## src/rtl/kaipokrandt_controller.sv

```systemverilog
// kaipokrandt_controller
// Fetch/decode/execute sequencer for the microcontroller. It holds the 6-bit
// program counter, issues program/data memory requests, strobes the
// instruction register and drives register-file, ALU and bus-select controls
// from the decoded instruction fields.
//
// Ports:
//   clk        in   system clock, rising-edge
//   reset      in   asynchronous active-high reset
//   opcode     in   [3:0] decoded opcode from the instruction register
//   param1     in   [5:0] destination register / first operand
//   param2     in   [5:0] source register / memory address / jump target
//   mem_ready  in   memory handshake (read data valid or write accepted)
//   alu_zero   in   ALU result-is-zero, sampled in EXEC
//   ir_load    out  instruction register capture strobe
//   pc         out  [5:0] program counter
//   mem_addr   out  [5:0] memory address
//   mem_rd     out  memory read request
//   mem_wr     out  memory write request
//   bus_sel    out  [1:0] bus source: 0 mem, 1 ALU, 2 regfile, 3 none
//   alu_op     out  [3:0] ALU function (opcode during EXEC of ALU ops)
//   reg_wr     out  register-file write enable
//   reg_waddr  out  [5:0] register write index (param1)
//   halted     out  high in HALT or FAULT
//   fault      out  high in FAULT
//
// State  | meaning
// FETCH  | read program memory at pc, load IR on mem_ready
// DECODE | IR fields settle, choose MEM / EXEC / HALT
// MEM    | data memory access for LOAD / STORE
// EXEC   | one-cycle ALU / MOVE / jump execution
// HALT   | terminal after HALT instruction
// FAULT  | terminal after memory timeout

module kaipokrandt_controller #(
    parameter logic [5:0] PC_RESET    = 6'd0,
    parameter int         MEM_TIMEOUT = 15
) (
    input  logic       clk,
    input  logic       reset,
    input  logic [3:0] opcode,
    input  logic [5:0] param1,
    input  logic [5:0] param2,
    input  logic       mem_ready,
    input  logic       alu_zero,
    output logic       ir_load,
    output logic [5:0] pc,
    output logic [5:0] mem_addr,
    output logic       mem_rd,
    output logic       mem_wr,
    output logic [1:0] bus_sel,
    output logic [3:0] alu_op,
    output logic       reg_wr,
    output logic [5:0] reg_waddr,
    output logic       halted,
    output logic       fault
);

    typedef enum logic [2:0] {
        S_FETCH,
        S_DECODE,
        S_MEM,
        S_EXEC,
        S_HALT,
        S_FAULT
    } state_t;

    localparam logic [3:0] OP_LOAD  = 4'h1;
    localparam logic [3:0] OP_STORE = 4'h2;
    localparam logic [3:0] OP_MOVE  = 4'h3;
    localparam logic [3:0] OP_ADD   = 4'h4;
    localparam logic [3:0] OP_SUB   = 4'h5;
    localparam logic [3:0] OP_AND   = 4'h6;
    localparam logic [3:0] OP_OR    = 4'h7;
    localparam logic [3:0] OP_XOR   = 4'h8;
    localparam logic [3:0] OP_NOT   = 4'h9;
    localparam logic [3:0] OP_JMP   = 4'hA;
    localparam logic [3:0] OP_JZ    = 4'hB;
    localparam logic [3:0] OP_HALT  = 4'hF;

    localparam logic [1:0] BUS_MEM  = 2'd0;
    localparam logic [1:0] BUS_ALU  = 2'd1;
    localparam logic [1:0] BUS_REG  = 2'd2;
    localparam logic [1:0] BUS_NONE = 2'd3;

    // The wait counter holds the number of wait cycles already spent in the
    // current memory state, so a low mem_ready seen while it equals
    // MEM_TIMEOUT-1 is the final permitted wait cycle.
    localparam logic [7:0] WAIT_LAST = 8'(MEM_TIMEOUT - 1);

    state_t     state;
    state_t     state_next;
    logic [5:0] pc_next;
    logic       zero_flag;
    logic       zero_flag_next;
    logic [7:0] wait_cnt;
    logic       wait_expired;

    assign reg_waddr    = param1;
    assign wait_expired = (wait_cnt == WAIT_LAST);

    always_ff @(posedge clk or posedge reset) begin
        if (reset) begin
            state     <= S_FETCH;
            pc        <= PC_RESET;
            zero_flag <= 1'b0;
            wait_cnt  <= 8'd0;
        end else begin
            state     <= state_next;
            pc        <= pc_next;
            zero_flag <= zero_flag_next;
            if (state_next != state) begin
                wait_cnt <= 8'd0;
            end else if ((state == S_FETCH || state == S_MEM) && !mem_ready) begin
                wait_cnt <= wait_cnt + 8'd1;
            end
        end
    end

    always_comb begin
        state_next     = state;
        pc_next        = pc;
        zero_flag_next = zero_flag;
        ir_load        = 1'b0;
        mem_addr       = 6'd0;
        mem_rd         = 1'b0;
        mem_wr         = 1'b0;
        bus_sel        = BUS_NONE;
        alu_op         = 4'd0;
        reg_wr         = 1'b0;
        halted         = 1'b0;
        fault          = 1'b0;

        // Outputs are decoded from state; gating with reset keeps every
        // strobe idle for the whole time reset is held, not only after it.
        if (!reset) begin
            case (state)
                S_FETCH: begin
                    mem_addr = pc;
                    mem_rd   = 1'b1;
                    bus_sel  = BUS_MEM;
                    if (mem_ready) begin
                        ir_load    = 1'b1;
                        pc_next    = pc + 6'd1;
                        state_next = S_DECODE;
                    end else if (wait_expired) begin
                        state_next = S_FAULT;
                    end
                end

                S_DECODE: begin
                    case (opcode)
                        OP_LOAD, OP_STORE: state_next = S_MEM;
                        OP_HALT:           state_next = S_HALT;
                        default:           state_next = S_EXEC;
                    endcase
                end

                S_MEM: begin
                    mem_addr = param2;
                    if (opcode == OP_STORE) begin
                        mem_wr  = 1'b1;
                        bus_sel = BUS_REG;
                    end else begin
                        mem_rd  = 1'b1;
                        bus_sel = BUS_MEM;
                    end
                    if (mem_ready) begin
                        reg_wr     = (opcode == OP_LOAD);
                        state_next = S_FETCH;
                    end else if (wait_expired) begin
                        state_next = S_FAULT;
                    end
                end

                S_EXEC: begin
                    case (opcode)
                        OP_ADD, OP_SUB, OP_AND, OP_OR, OP_XOR, OP_NOT: begin
                            alu_op         = opcode;
                            bus_sel        = BUS_ALU;
                            reg_wr         = 1'b1;
                            zero_flag_next = alu_zero;
                        end
                        OP_MOVE: begin
                            bus_sel = BUS_REG;
                            reg_wr  = 1'b1;
                        end
                        OP_JMP: pc_next = param2;
                        OP_JZ: begin
                            if (zero_flag) begin
                                pc_next = param2;
                            end
                        end
                        default: ;
                    endcase
                    state_next = S_FETCH;
                end

                S_HALT: begin
                    halted = 1'b1;
                end

                S_FAULT: begin
                    halted = 1'b1;
                    fault  = 1'b1;
                end

                default: state_next = S_FAULT;
            endcase
        end
    end

endmodule
```

## config.mk

```make
export PLATFORM = ihp-sg13g2
export DESIGN_NAME = kaipokrandt_controller
export DESIGN_NICKNAME = d
export VERILOG_FILES = /design/src/rtl/kaipokrandt_controller.sv
export SDC_FILE = /design/constraint.sdc
export NUM_CORES = 1
export LEC_CHECK = 0
export BUFFER_PORTS_ARGS = -buffer_cell sg13g2_buf_4
export CAP_MARGIN = 20
export CORE_ASPECT_RATIO = 0.6
export CORE_MARGIN = 24
export CORE_UTILIZATION = 30
export CTS_BUF_LIST = sg13g2_buf_8
export DETAILED_ROUTE_END_ITERATION = 6
export PLACE_DENSITY = 0.59
export SLEW_MARGIN = 0
export SYNTH_ARGS = -nofsm -noshare
export SYNTH_HDL_FRONTEND = slang
export SYNTH_SLANG_ARGS = --single-unit
```

## constraint.sdc

```tcl
create_clock -name clk -period 0.9 [get_ports clk]
set_input_delay 0.135 -clock clk [delete_from_list [all_inputs] [get_ports clk]]
set_output_delay 0.135 -clock clk [all_outputs]
set_load 0.005 [all_outputs]
```

==> impl_results.md, run 1 <==
* Area fraction of the dominant cell type after synthesis at 0.348
* GRT overflow at 0
* NumNets Final at around 340
* Pwr Density at 428 nW/µm²
* RSZ-0062 raised after global routing: true
* Row count at 18
* Worst r2r path cells at 7
* GPL Wtd Cong at 0.532
* H-tree depth at 2
* Crit. Startpoint: state[1]$_DFF_PP0_
* Final Util at 0.534
* Fill cell count at 459
* WL final at 7460 µm
* Post-synthesis mux area share at 0.0215
* F_max at slightly above 0.9 GHz
* Initial antenna violation count at 0
* Clk root buf: buf_8
* Slew Viols, Final at 0
* DR DRC count at 0
* Core Area at approximately 8000 µm²
* Failing checks: setup timing
* Detailed Place HPWL at slightly below 6000 µm
* Ant diodes at 0
* Die footprint at around 20000 µm²
* Worst slew pin tran at between 0.15 and 0.2 ns
* Skew final at 0.00234 ns
* Max FO, Critical Path at 5
* Hold_buf cts at 0
* Leak at 0.275 µW
* Simple-gate share of the synthesized area at 0.314
* Main combinational cell family by area after synthesis: simple AND/OR/NAND/NOR gates
* Fraction of layout instances using a drive strength above 1 at 0.385
* Endpoint class of the critical path: output port
* Reg2reg end: pc[0]$_DFFE_PP0P_
* Library cells used by synthesis at 28
* Post-route worst setup slack at -0.199 ns
* Placed cells at ~290
* CTS sink count at 18
* Port-buffer cells at 37
* Sequential area share after synthesis at 0.348
* Startpoint Class: flip-flop
* YS warnings at 1
* Status: finished, violations left
* Non-filler cells, final at 317
* R2R Path Start: state[1]$_DFF_PP0_
* GRT Util Overall at 0.0512
* Synth Instances at roughly 190
* Global-route wire length before repair at between 10000 and 15000 µm
* Max-fanout violation count at 0
* Vias at 1749
* Period utilization at 1.22
* Die Span Y at between 100 and 150 µm
* Vias per std cell at ~5.5
* Yosys top cell by area: dfrbpq_1
* Worst VDD drop at 4.76 mV
* FF+latch count, synth at 18
* WL per Instance at around 24 µm
* Rel. slew slack at 0.925
* TritonCTS clock tree: built
* Worst reg2reg setup slack at -0.15 ns
* Setup CP Type: reg -> out
* Vias in the first global route at roughly 1.9k
* Tmin final at around 1.1 ns
* Syn_area_per_cell at between 10 and 15 µm²
* Initial DRC count at 86
* Detail Route Antenna Nets at 0
* Max Root-Sink Buffers at 2
* Clock-pin slew of the registers on the worst-case setup and hold paths at 0.03 ns
* Initial Util at 0.314
* # IOs at 50
* Pre-Repair DR Iteration Count at 4
* Syn_nets at ~210
* Critical path arrival at 0.96 ns
* Largest net degree at the start of global routing at 9
* Worst Path Required at around 0.76 ns
* Worst min path class: in -> reg
* TritonCTS Buffers at 5
* Die Width at between 150 and 200 µm
* Max-capacitance violation count at 0
* Setup Viol. Count Final at 35
* XOR/XNOR Fraction of Synth Area at 0.0458
* Tapcells inserted at 0
* Compound-Gate Fraction of Synth Area at 0.180
* Clock Latency Late Sink at 0.14 ns
* Hold Fails Final Rpt at 0
* Synth-to-layout area growth at 70.0%
* Critical Path End: bus_sel[1]
* Area of the mapped netlist at roughly 2500 µm²
* Top cells by area, synth: dfrbpq_1 (35%), o21ai_1 (6.4%), nor2_1 (6.3%), a21oi_1 (6.1%), xor2_1 (4.0%)
[cell families (layout without fill, tap and decap cells)]
logic type / Yosys count / after routing
buf+inv: 32 / 155
flops: 18 / 18
compound gates: 46 / 46
mux: 3 / 3
xor+xnor: 8 / 8
simple gates: 87 / 87
[what timing repair did]
| item | in CTS | in global routing |
|---|---|---|
| setup buffers | 13 | 17 |
| cloned | 0 | 0 |
| resized for setup | 19 | 62 |
| pin swaps | 11 | 34 |
| setup endpoints to repair | 34 | 36 |
| hold endpoints to repair | 0 | 0 |
[flip-flops by register name (all words and copies together) (netlist names)]
| signal | cells |
|---|---|
| state | 3 |
| zero_flag | 1 |
| pc | 6 |
| wait_cnt | 8 |
[final cells by class]
class                           count  area [µm²]  share of cell area
Timing Repair Buffer              133        1610               0.375
Multi-Input combinational cell    144        1570               0.364
Sequential cell                    18         894               0.208
Clock buffer                        5         118              0.0274
Inverter                           15        99.8              0.0232
Clock inverter                      2        10.9             0.00253
[layout by cell type, fill, tap and decap left out, drive strengths merged]
cell type  Yosys  routed
xor2           7       7
or3            1       1
nand3b         3       3
o21ai         18      18
a21oi         17      17
buf           17     138
nor3           8       8
or2            2       2
dfrbpq        18      18
nor4           1       1
inv           15      17
mux2           3       3
nor2          23      23
nand2          7       7
a221oi         4       4
nor2b          4       4
xnor2          1       1
nand4          9       9
a22oi          5       5
nand3          9       9
a21o           2       2
and2           9       9
nand2b         5       5
and4           2       2
and3           4       4
[per-stage QoR]
step	hold WS, ns	setup TNS [ns]	instance area, µm²	setup slack, ns	total power [µW]
final	0.186	-3.69	4310	-0.199	1840
after global routing	0.195	-6.22	4310	-0.242	1900
after CTS	0.180	-3.06	3850	-0.159	1840
after detailed placement	0.270	-1.96	3550	-0.133	1180
after global placement	0.270	-1.77	3550	-0.118	1180
after floorplan	0.216	-0.224	2540	-0.0495	1100
[critical path: stages, from the launching register on]
cell and delay [ns]:
dfrbpq_2 0.20, buf_2 0.09, buf_8 0.08, inv_8 0.03, buf_8 0.07, o21ai_1 0.09, nand3_1 0.14, buf_4 0.11
[where the power goes]
| group | switching [µW] | internal [µW] |
|---|---|---|
| Clock | 231 | 415 |
| Sequential | 1.90 | 1040 |
| Combinational | 70.8 | 78.4 |
| Total | 304 | 1540 |
[metal layers]
| layer | part of all wire | GRT usage | up-vias | wire length, µm |
|---|---|---|---|---|
| Metal5 | 0 | 0 | - | 0 |
| Metal4 | 0.017 | 0.00115 | 0 | 128 |
| Metal3 | 0.53 | 0.0978 | 26 | 3990 |
| Metal2 | 0.45 | 0.107 | 791 | 3340 |
| Metal1 | - | - | 932 | - |
[cell usage after synthesis (all sizes together)]
library cell and instances:
a21o 2, a21oi 17, a221oi 4, a22oi 5, and2 9, and3 4, and4 2, buf 17
dfrbpq 18, inv 15, mux2 3, nand2 7, nand2b 5, nand3 9, nand3b 3, nand4 9
nor2 23, nor2b 4, nor3 8, nor4 1, o21ai 18, or2 2, or3 1, xnor2 1
xor2 7
[worst min-delay path by stage]
stage / startpoint / cells after the start / slack (ns) / to
floorplan: reset / 1 / 0.22 / state[2]$_DFF_PP0_
global placement: param1[1] / 0 / 0.27 / reg_waddr[1]
detailed placement: param1[1] / 0 / 0.27 / reg_waddr[1]
CTS: alu_zero / 2 / 0.18 / zero_flag$_DFFE_PP0P_
global route: alu_zero / 2 / 0.20 / zero_flag$_DFFE_PP0P_
finish: alu_zero / 2 / 0.19 / zero_flag$_DFFE_PP0P_
(Power assumes the default switching activity.)
==> inputs of run 2 (changes only) <==
- ABC_AREA: default -> 1
==> impl_results.md, run 2 <==
* Status: finished, violations left
* Failing checks: setup timing
* GRT overflow at 0
* Setup CP Type: reg -> reg
* Commonest cells in the netlist: nand2_1 (37), inv_1 (23), nor2_1 (21), o21ai_1 (19)
* Tmin final at around 1.2 ns
* Post-route worst setup slack at -0.321 ns
* Worst r2r path cells at 13
* Skew final at around 0.0034 ns
* Vias per std cell at between 4 and 5
* # IOs at 50
* Vias at about 1.6k
* Startpoint Class: flip-flop
* Top cells by area, synth: dfrbpq_1 (38%), nand2_1 (11%), o21ai_1 (7.3%), nor2b_1 (7.0%), nor2_1 (6.5%)
* Max FFs per register at 8
* Area fraction of the dominant cell type after synthesis at 0.376
* Commonest non-fill, non-tap cell in the layout: buf_1
* Clock Latency Late Sink at 0.14 ns
* H-tree depth at 2
* Critical Path, Cell by Cell: inv_4, buf_2, nor2_2, nand2_2, nor2_2, nand2_2, inv_2, a21oi_1, o21ai_1, nor2_1, nor2_1, nand2_2, nor2b_1
* Slew Viols, Final at 0
* Row count at 17
* Most instantiated library cell after synthesis: nand2_1
* Synth Instances at between 150 and 200
* Crit path max-delay cell type: dfrbpq_2
* Pre-Repair DR Iteration Count at 4
* Detail Route Antenna Nets at 0
* Sequential area share after synthesis at 0.376
* Worst Path Required at between 0.9 and 1 ns
* Commonest non-fill, non-tap cells in the layout: buf_1 (73), buf_4 (36), nand2_1 (25)
* TritonCTS Buffers at 5
* Final Power at about 1800 µW
* Clock-pin slew of the registers on the worst-case setup and hold paths at approximately 0.030 ns
* GRT Util Overall at 0.0448
* Max-fanout violation count at 0
* Yosys top cell by area: dfrbpq_1
* Max-capacitance violation count at 0
* F_max at 0.819 GHz
* Non-filler cells, final at about 320
* Rel. slew slack at 0.915
* Port-buffer cells at 37
* Top_reg_cell synth: dfrbpq_1
* Fill cell count at between 400 and 500
* Period utilization at 1.36
* Fraction of layout instances using a drive strength above 1 at 0.345
* Worst min path class: in -> reg
* RSZ-0062 raised after global routing: true
* Biggest register: wait_cnt
* Max Root-Sink Buffers at 2
* Die Span Y at between 100 and 150 µm
* Tapcells inserted at 0
* Leak at 0.241 µW
* GPL Wtd Cong at between 0.5 and 0.6
* Post-DP Area at about 3500 µm²
* Critical path arrival at roughly 1.2 ns
* Final Util at 0.538
* DR DRC count at 0
* YS warnings at 1
* Core Area at about 7300 µm²
* Die footprint at 18900 µm²
* NumNets Final at roughly 340
* Vias in the first global route at roughly 1.7k
* Setup Viol. Count Final at 36
* Clk root buf: buf_8
* Hold Fails Final Rpt at 0
* Worst VDD drop at ~9.8 mV
* Global-route wire length before repair at between 9000 and 10000 µm
* WL per Instance at a little under 20 µm
* CTS sink count at 18
* WL final at roughly 6400 µm
* Syn_nets at 214
* Design Area, Final at 3940 µm²
* Initial antenna violation count at 0
* Ant diodes at 0
* Endpoint class of the critical path: flip-flop
* Most Frequent Cell on Critical Path: nand2_2
* Post-Place Worst Slack at -0.215 ns
* Initial DRC count at between 50 and 60
* Synth-to-layout area growth at 67.7%
* Initial Util at 0.321
* Worst slew pin tran at between 0.2 and 0.25 ns
* Area of the mapped netlist at around 2300 µm²
* Placed cells at ~300
* Library cells used by synthesis at 21
* TritonCTS clock tree: built
* Pwr Density at 456 nW/µm²
* Detailed Place HPWL at ~4800 µm
* Syn_area_per_cell at 12.1 µm²
* FF+latch count, synth at 18
* Max FO, Critical Path at 8
* CP max stage delay at 0.19 ns
* Largest net degree at the start of global routing at 9
* Regs by FF count: wait_cnt (8), pc (6), state (3)
* Worst Hold Depth at 2
* Die Width at 162 µm
* Worst reg2reg setup slack at -0.32 ns
run 2: cell count changes in the layout (fill, tap and decap cells not counted), moves of 6 or more:
cell	delta
nand2_1	+20
nand2_2	+17
buf_1	+16
buf_2	-13
nor2b_1	+12
buf_8	-10
nand4_1	-8
nor2_1	+8
and2_1	-7
nor2_2	-6
xor2_1	-6
run 2: final cells by class:
cell class / count / area, µm² / share of cell area
timing repair buffer: 127 / 1360 / 0.346
multi-input combinational: 142 / 1360 / 0.345
sequential: 18 / 887 / 0.225
clock buffer: 5 / 118 / 0.0300
clock inverter: 3 / 16.3 / 0.00415
inverter: 27 / 196 / 0.0498
run 2: what timing repair did:
item,in CTS,in global routing
hold endpoints to repair,0,0
hold buffers,0,0
cloned,0,0
setup buffers,14,8
resized for setup,34,18
endpoints found under the setup margin,35,35
pin swaps,18,16
run 2: per-layer routing:
layer	track usage	part of all wire	up-vias	wire length, µm
Metal1	-	-	879	-
Metal2	0.0921	0.48	683	3080
Metal3	0.0869	0.51	15	3230
Metal4	0.000236	0.012	0	76
Metal5	0	0	-	0
run 2: path summary, 6_finish.rpt:
check | from | end
min | alu_zero | zero_flag$_DFFE_PP0P_
max | state[0]$_DFF_PP0_ | wait_cnt[1]$_DFFE_PP0P_
max reg2reg | state[0]$_DFF_PP0_ | wait_cnt[1]$_DFFE_PP0P_
min in group asynchronous | reset | state[1]$_DFF_PP0_
max in group asynchronous | reset | wait_cnt[4]$_DFFE_PP0P_
min reg2reg | pc[5]$_DFFE_PP0P_ | pc[5]$_DFFE_PP0P_
run 2: kinds of logic (layout without fill, tap and decap cells):
kind of cell | after synthesis | in the layout | share of synthesized area
AND/OR/NAND/NOR | 101 | 101 | 0.358
buffers and inverters | 34 | 162 | 0.0905
flip-flops | 18 | 18 | 0.376
AO/OA/AOI/OAI | 35 | 35 | 0.137
multiplexers | 1 | 1 | 0.00773
XOR/XNOR | 5 | 5 | 0.0309
run 2: critical path, delay by kind of cell (launching register included):
family,cells,cell delay (ns)
buf+inv,3,0.15
simple gates,8,0.63
flops,1,0.19
compound gates,2,0.11
run 2: stage by stage:
| stage | setup TNS (ns) | hold WS [ns] |
|---|---|---|
| 4_1_cts | -6.93 | 0.177 |
| 3_5_place_dp | -4.72 | 0.270 |
| 3_3_place_gp | -4.76 | 0.270 |
| 6_report | -7.84 | 0.186 |
| 5_1_grt | -10.87 | 0.182 |
| 2_1_floorplan | -1.27 | 0.216 |
run 2: power breakdown:
group / switching [µW] / total, µW / internal [µW]
Combinational: 51.9 / 103 / 50.9
Clock: 233 / 652 / 419
Sequential: 0.0000637 / 1040 / 1040
Total: 285 / 1790 / 1510
==> inputs of run 3 (changes only) <==
- CORE_MARGIN: 24 -> 18
- CTS_BUF_LIST: sg13g2_buf_8 -> sg13g2_buf_16
==> impl_results.md, run 3 (same netlist as run 2, synthesis figures left out) <==
* Critical Path, Cell by Cell: inv_4, buf_1, nor3_2, nand2_2, buf_1, a22oi_1, nand2_2, buf_4, a21oi_2, nor2_1, a21oi_1
* Failing checks: setup timing
* GRT Util Overall at 0.0537
* Largest net degree at the start of global routing at 9
* Worst Hold Depth at 2
* Tmin final at approximately 1.2 ns
* Setup CP Type: reg -> reg
* TritonCTS clock tree: built
* Slew Viols, Final at 0
* Die Span Y at about 100 µm
* Max-fanout violation count at 0
* Die footprint at around 16000 µm²
* Worst Path Required at around 0.91 ns
* Final Power at between 2000 and 2500 µW
* Pwr Density at between 500 and 600 nW/µm²
* Metal4 routed WL at ~64 µm
* Vias at roughly 1.6k
* Max FO, Critical Path at 5
* Period utilization at 1.30
* Commonest non-fill, non-tap cells in the layout: buf_1 (69), buf_4 (37), nand2_2 (25)
* Clk root buf: buf_16
* NumNets Final at between 300 and 400
* CP max stage delay at approximately 0.19 ns
* DRT Metal2 WL at 2760 µm
* Port-buffer cells at 37
* H-tree depth at 2
* Row count at 17
* Worst min path class: in -> reg
* Critical path arrival at 1.18 ns
* Biggest register: wait_cnt
* F_max at around 0.86 GHz
* Post-route worst setup slack at -0.268 ns
* WL final at between 6000 and 7000 µm
* # IOs at 50
* Hold wc startpoint: alu_zero
* Vias per std cell at between 4 and 5
* Crit path max-delay cell type: dfrbpq_2
* Leak at around 0.24 µW
* Initial Util at 0.321
* Die Width at roughly 150 µm
* Clock-pin slew of the registers on the worst-case setup and hold paths at approximately 0.02 ns
* Tapcells inserted at 0
* Pre-Repair DR Iteration Count at 4
* WL per Instance at approximately 19 µm
* Clock Latency Late Sink at between 0.1 and 0.15 ns
* WL Metal3 at between 3000 and 4000 µm
* Global-route wire length before repair at 9580 µm
* Rel. slew slack at 0.919
* Detail Route Antenna Nets at 0
* Fraction of layout instances using a drive strength above 1 at 0.373
* Startpoint Class: flip-flop
* Ant diodes at 0
* Post-Place Worst Slack at -0.244 ns
* GPL Wtd Cong at 0.470
* Hold_buf cts at 0
* Setup Viol. Count Final at 32
* Endpoint class of the critical path: flip-flop
* Initial DRC count at 68
* Regs by FF count: wait_cnt (8), pc (6), state (3)
* Worst VDD drop at ~14 mV
* TritonCTS Buffers at 5
* Crit. Startpoint: state[0]$_DFF_PP0_
* Max-capacitance violation count at 0
* Vias in the first global route at 1687
* Worst slew pin tran at roughly 0.2 ns
* Skew final at ~0.0022 ns
* Synth-to-layout area growth at 70.9%
* Max Root-Sink Buffers at 2
* Worst r2r path cells at 11
* Initial antenna violation count at 0
* Detailed Place HPWL at about 4800 µm
* Max FFs per register at 8
* RSZ-0062 raised after global routing: true
* Status: finished, violations left
* Commonest non-fill, non-tap cell in the layout: buf_1
* CTS sink count at 18
* GRT overflow at 0
* Hold Fails Final Rpt at 0
* Core Area at 7310 µm²
* R2R Path Start: state[0]$_DFF_PP0_
* DR DRC count at 0
run 3: cell types whose count changed in the layout (fill, tap and decap cells not counted), sizes merged:
cell,before,now
buf,132,129
run 3: per-layer routing:
layer / track usage / vias up / share of wire
Metal4: 0 / 0 / 0.010
Metal2: 0.105 / 687 / 0.45
Metal5: 0 / - / 0
Metal3: 0.109 / 10 / 0.54
Metal1: - / 866 / -
run 3: final cells by class:
type                            instances  area [µm²]
Fill cell                             424        3300
Multi-Input combinational cell        142        1390
Timing Repair Buffer                  124        1300
Sequential cell                        18         887
Clock buffer                            5         227
Inverter                               27         187
Clock inverter                          3        16.3
run 3: metrics by stage:
step | TNS [ns] | instance area, µm² | hold slack (ns) | instances | util
finish | -6.71 | 4010 | 0.194 | 319 | 0.549
global route | -9.19 | 4010 | 0.187 | 319 | 0.549
floorplan | -1.27 | 2380 | 0.216 | 194 | -
CTS | -6.13 | 3830 | 0.186 | 312 | 0.524
global placement | -3.77 | 3390 | 0.270 | 294 | 0.464
detailed placement | -4.16 | 3390 | 0.270 | 294 | 0.464
run 3: path summary, 6_finish.rpt:
| check | end | slack (ns) |
|---|---|---|
| setup / recovery | pc[5]$_DFFE_PP0P_ | -0.27 |
| hold / removal | zero_flag$_DFFE_PP0P_ | 0.19 |
| setup reg to reg | pc[5]$_DFFE_PP0P_ | -0.27 |
| hold reg to reg | zero_flag$_DFFE_PP0P_ | 0.32 |
| max in group asynchronous | wait_cnt[4]$_DFFE_PP0P_ | 0.13 |
| min in group asynchronous | state[1]$_DFF_PP0_ | 0.49 |
run 3: where the power goes:
group | total [µW] | internal, µW | switching [µW]
Clock | 1110 | 818 | 294
Sequential | 1040 | 1040 | 0.0000622
Combinational | 106 | 50.6 | 55.7
run 3: critical path: cells and delay by family (launching register included):
family | cells | cell delay, ns
simple gates | 4 | 0.32
buf+inv | 4 | 0.29
compound gates | 3 | 0.23
flops | 1 | 0.19
run 3: what timing repair did:
action                                  in CTS  in global routing
setup buffers                               12                  8
resized for setup                           27                 29
pin swaps                                   11                 14
endpoints found under the setup margin      34                 35
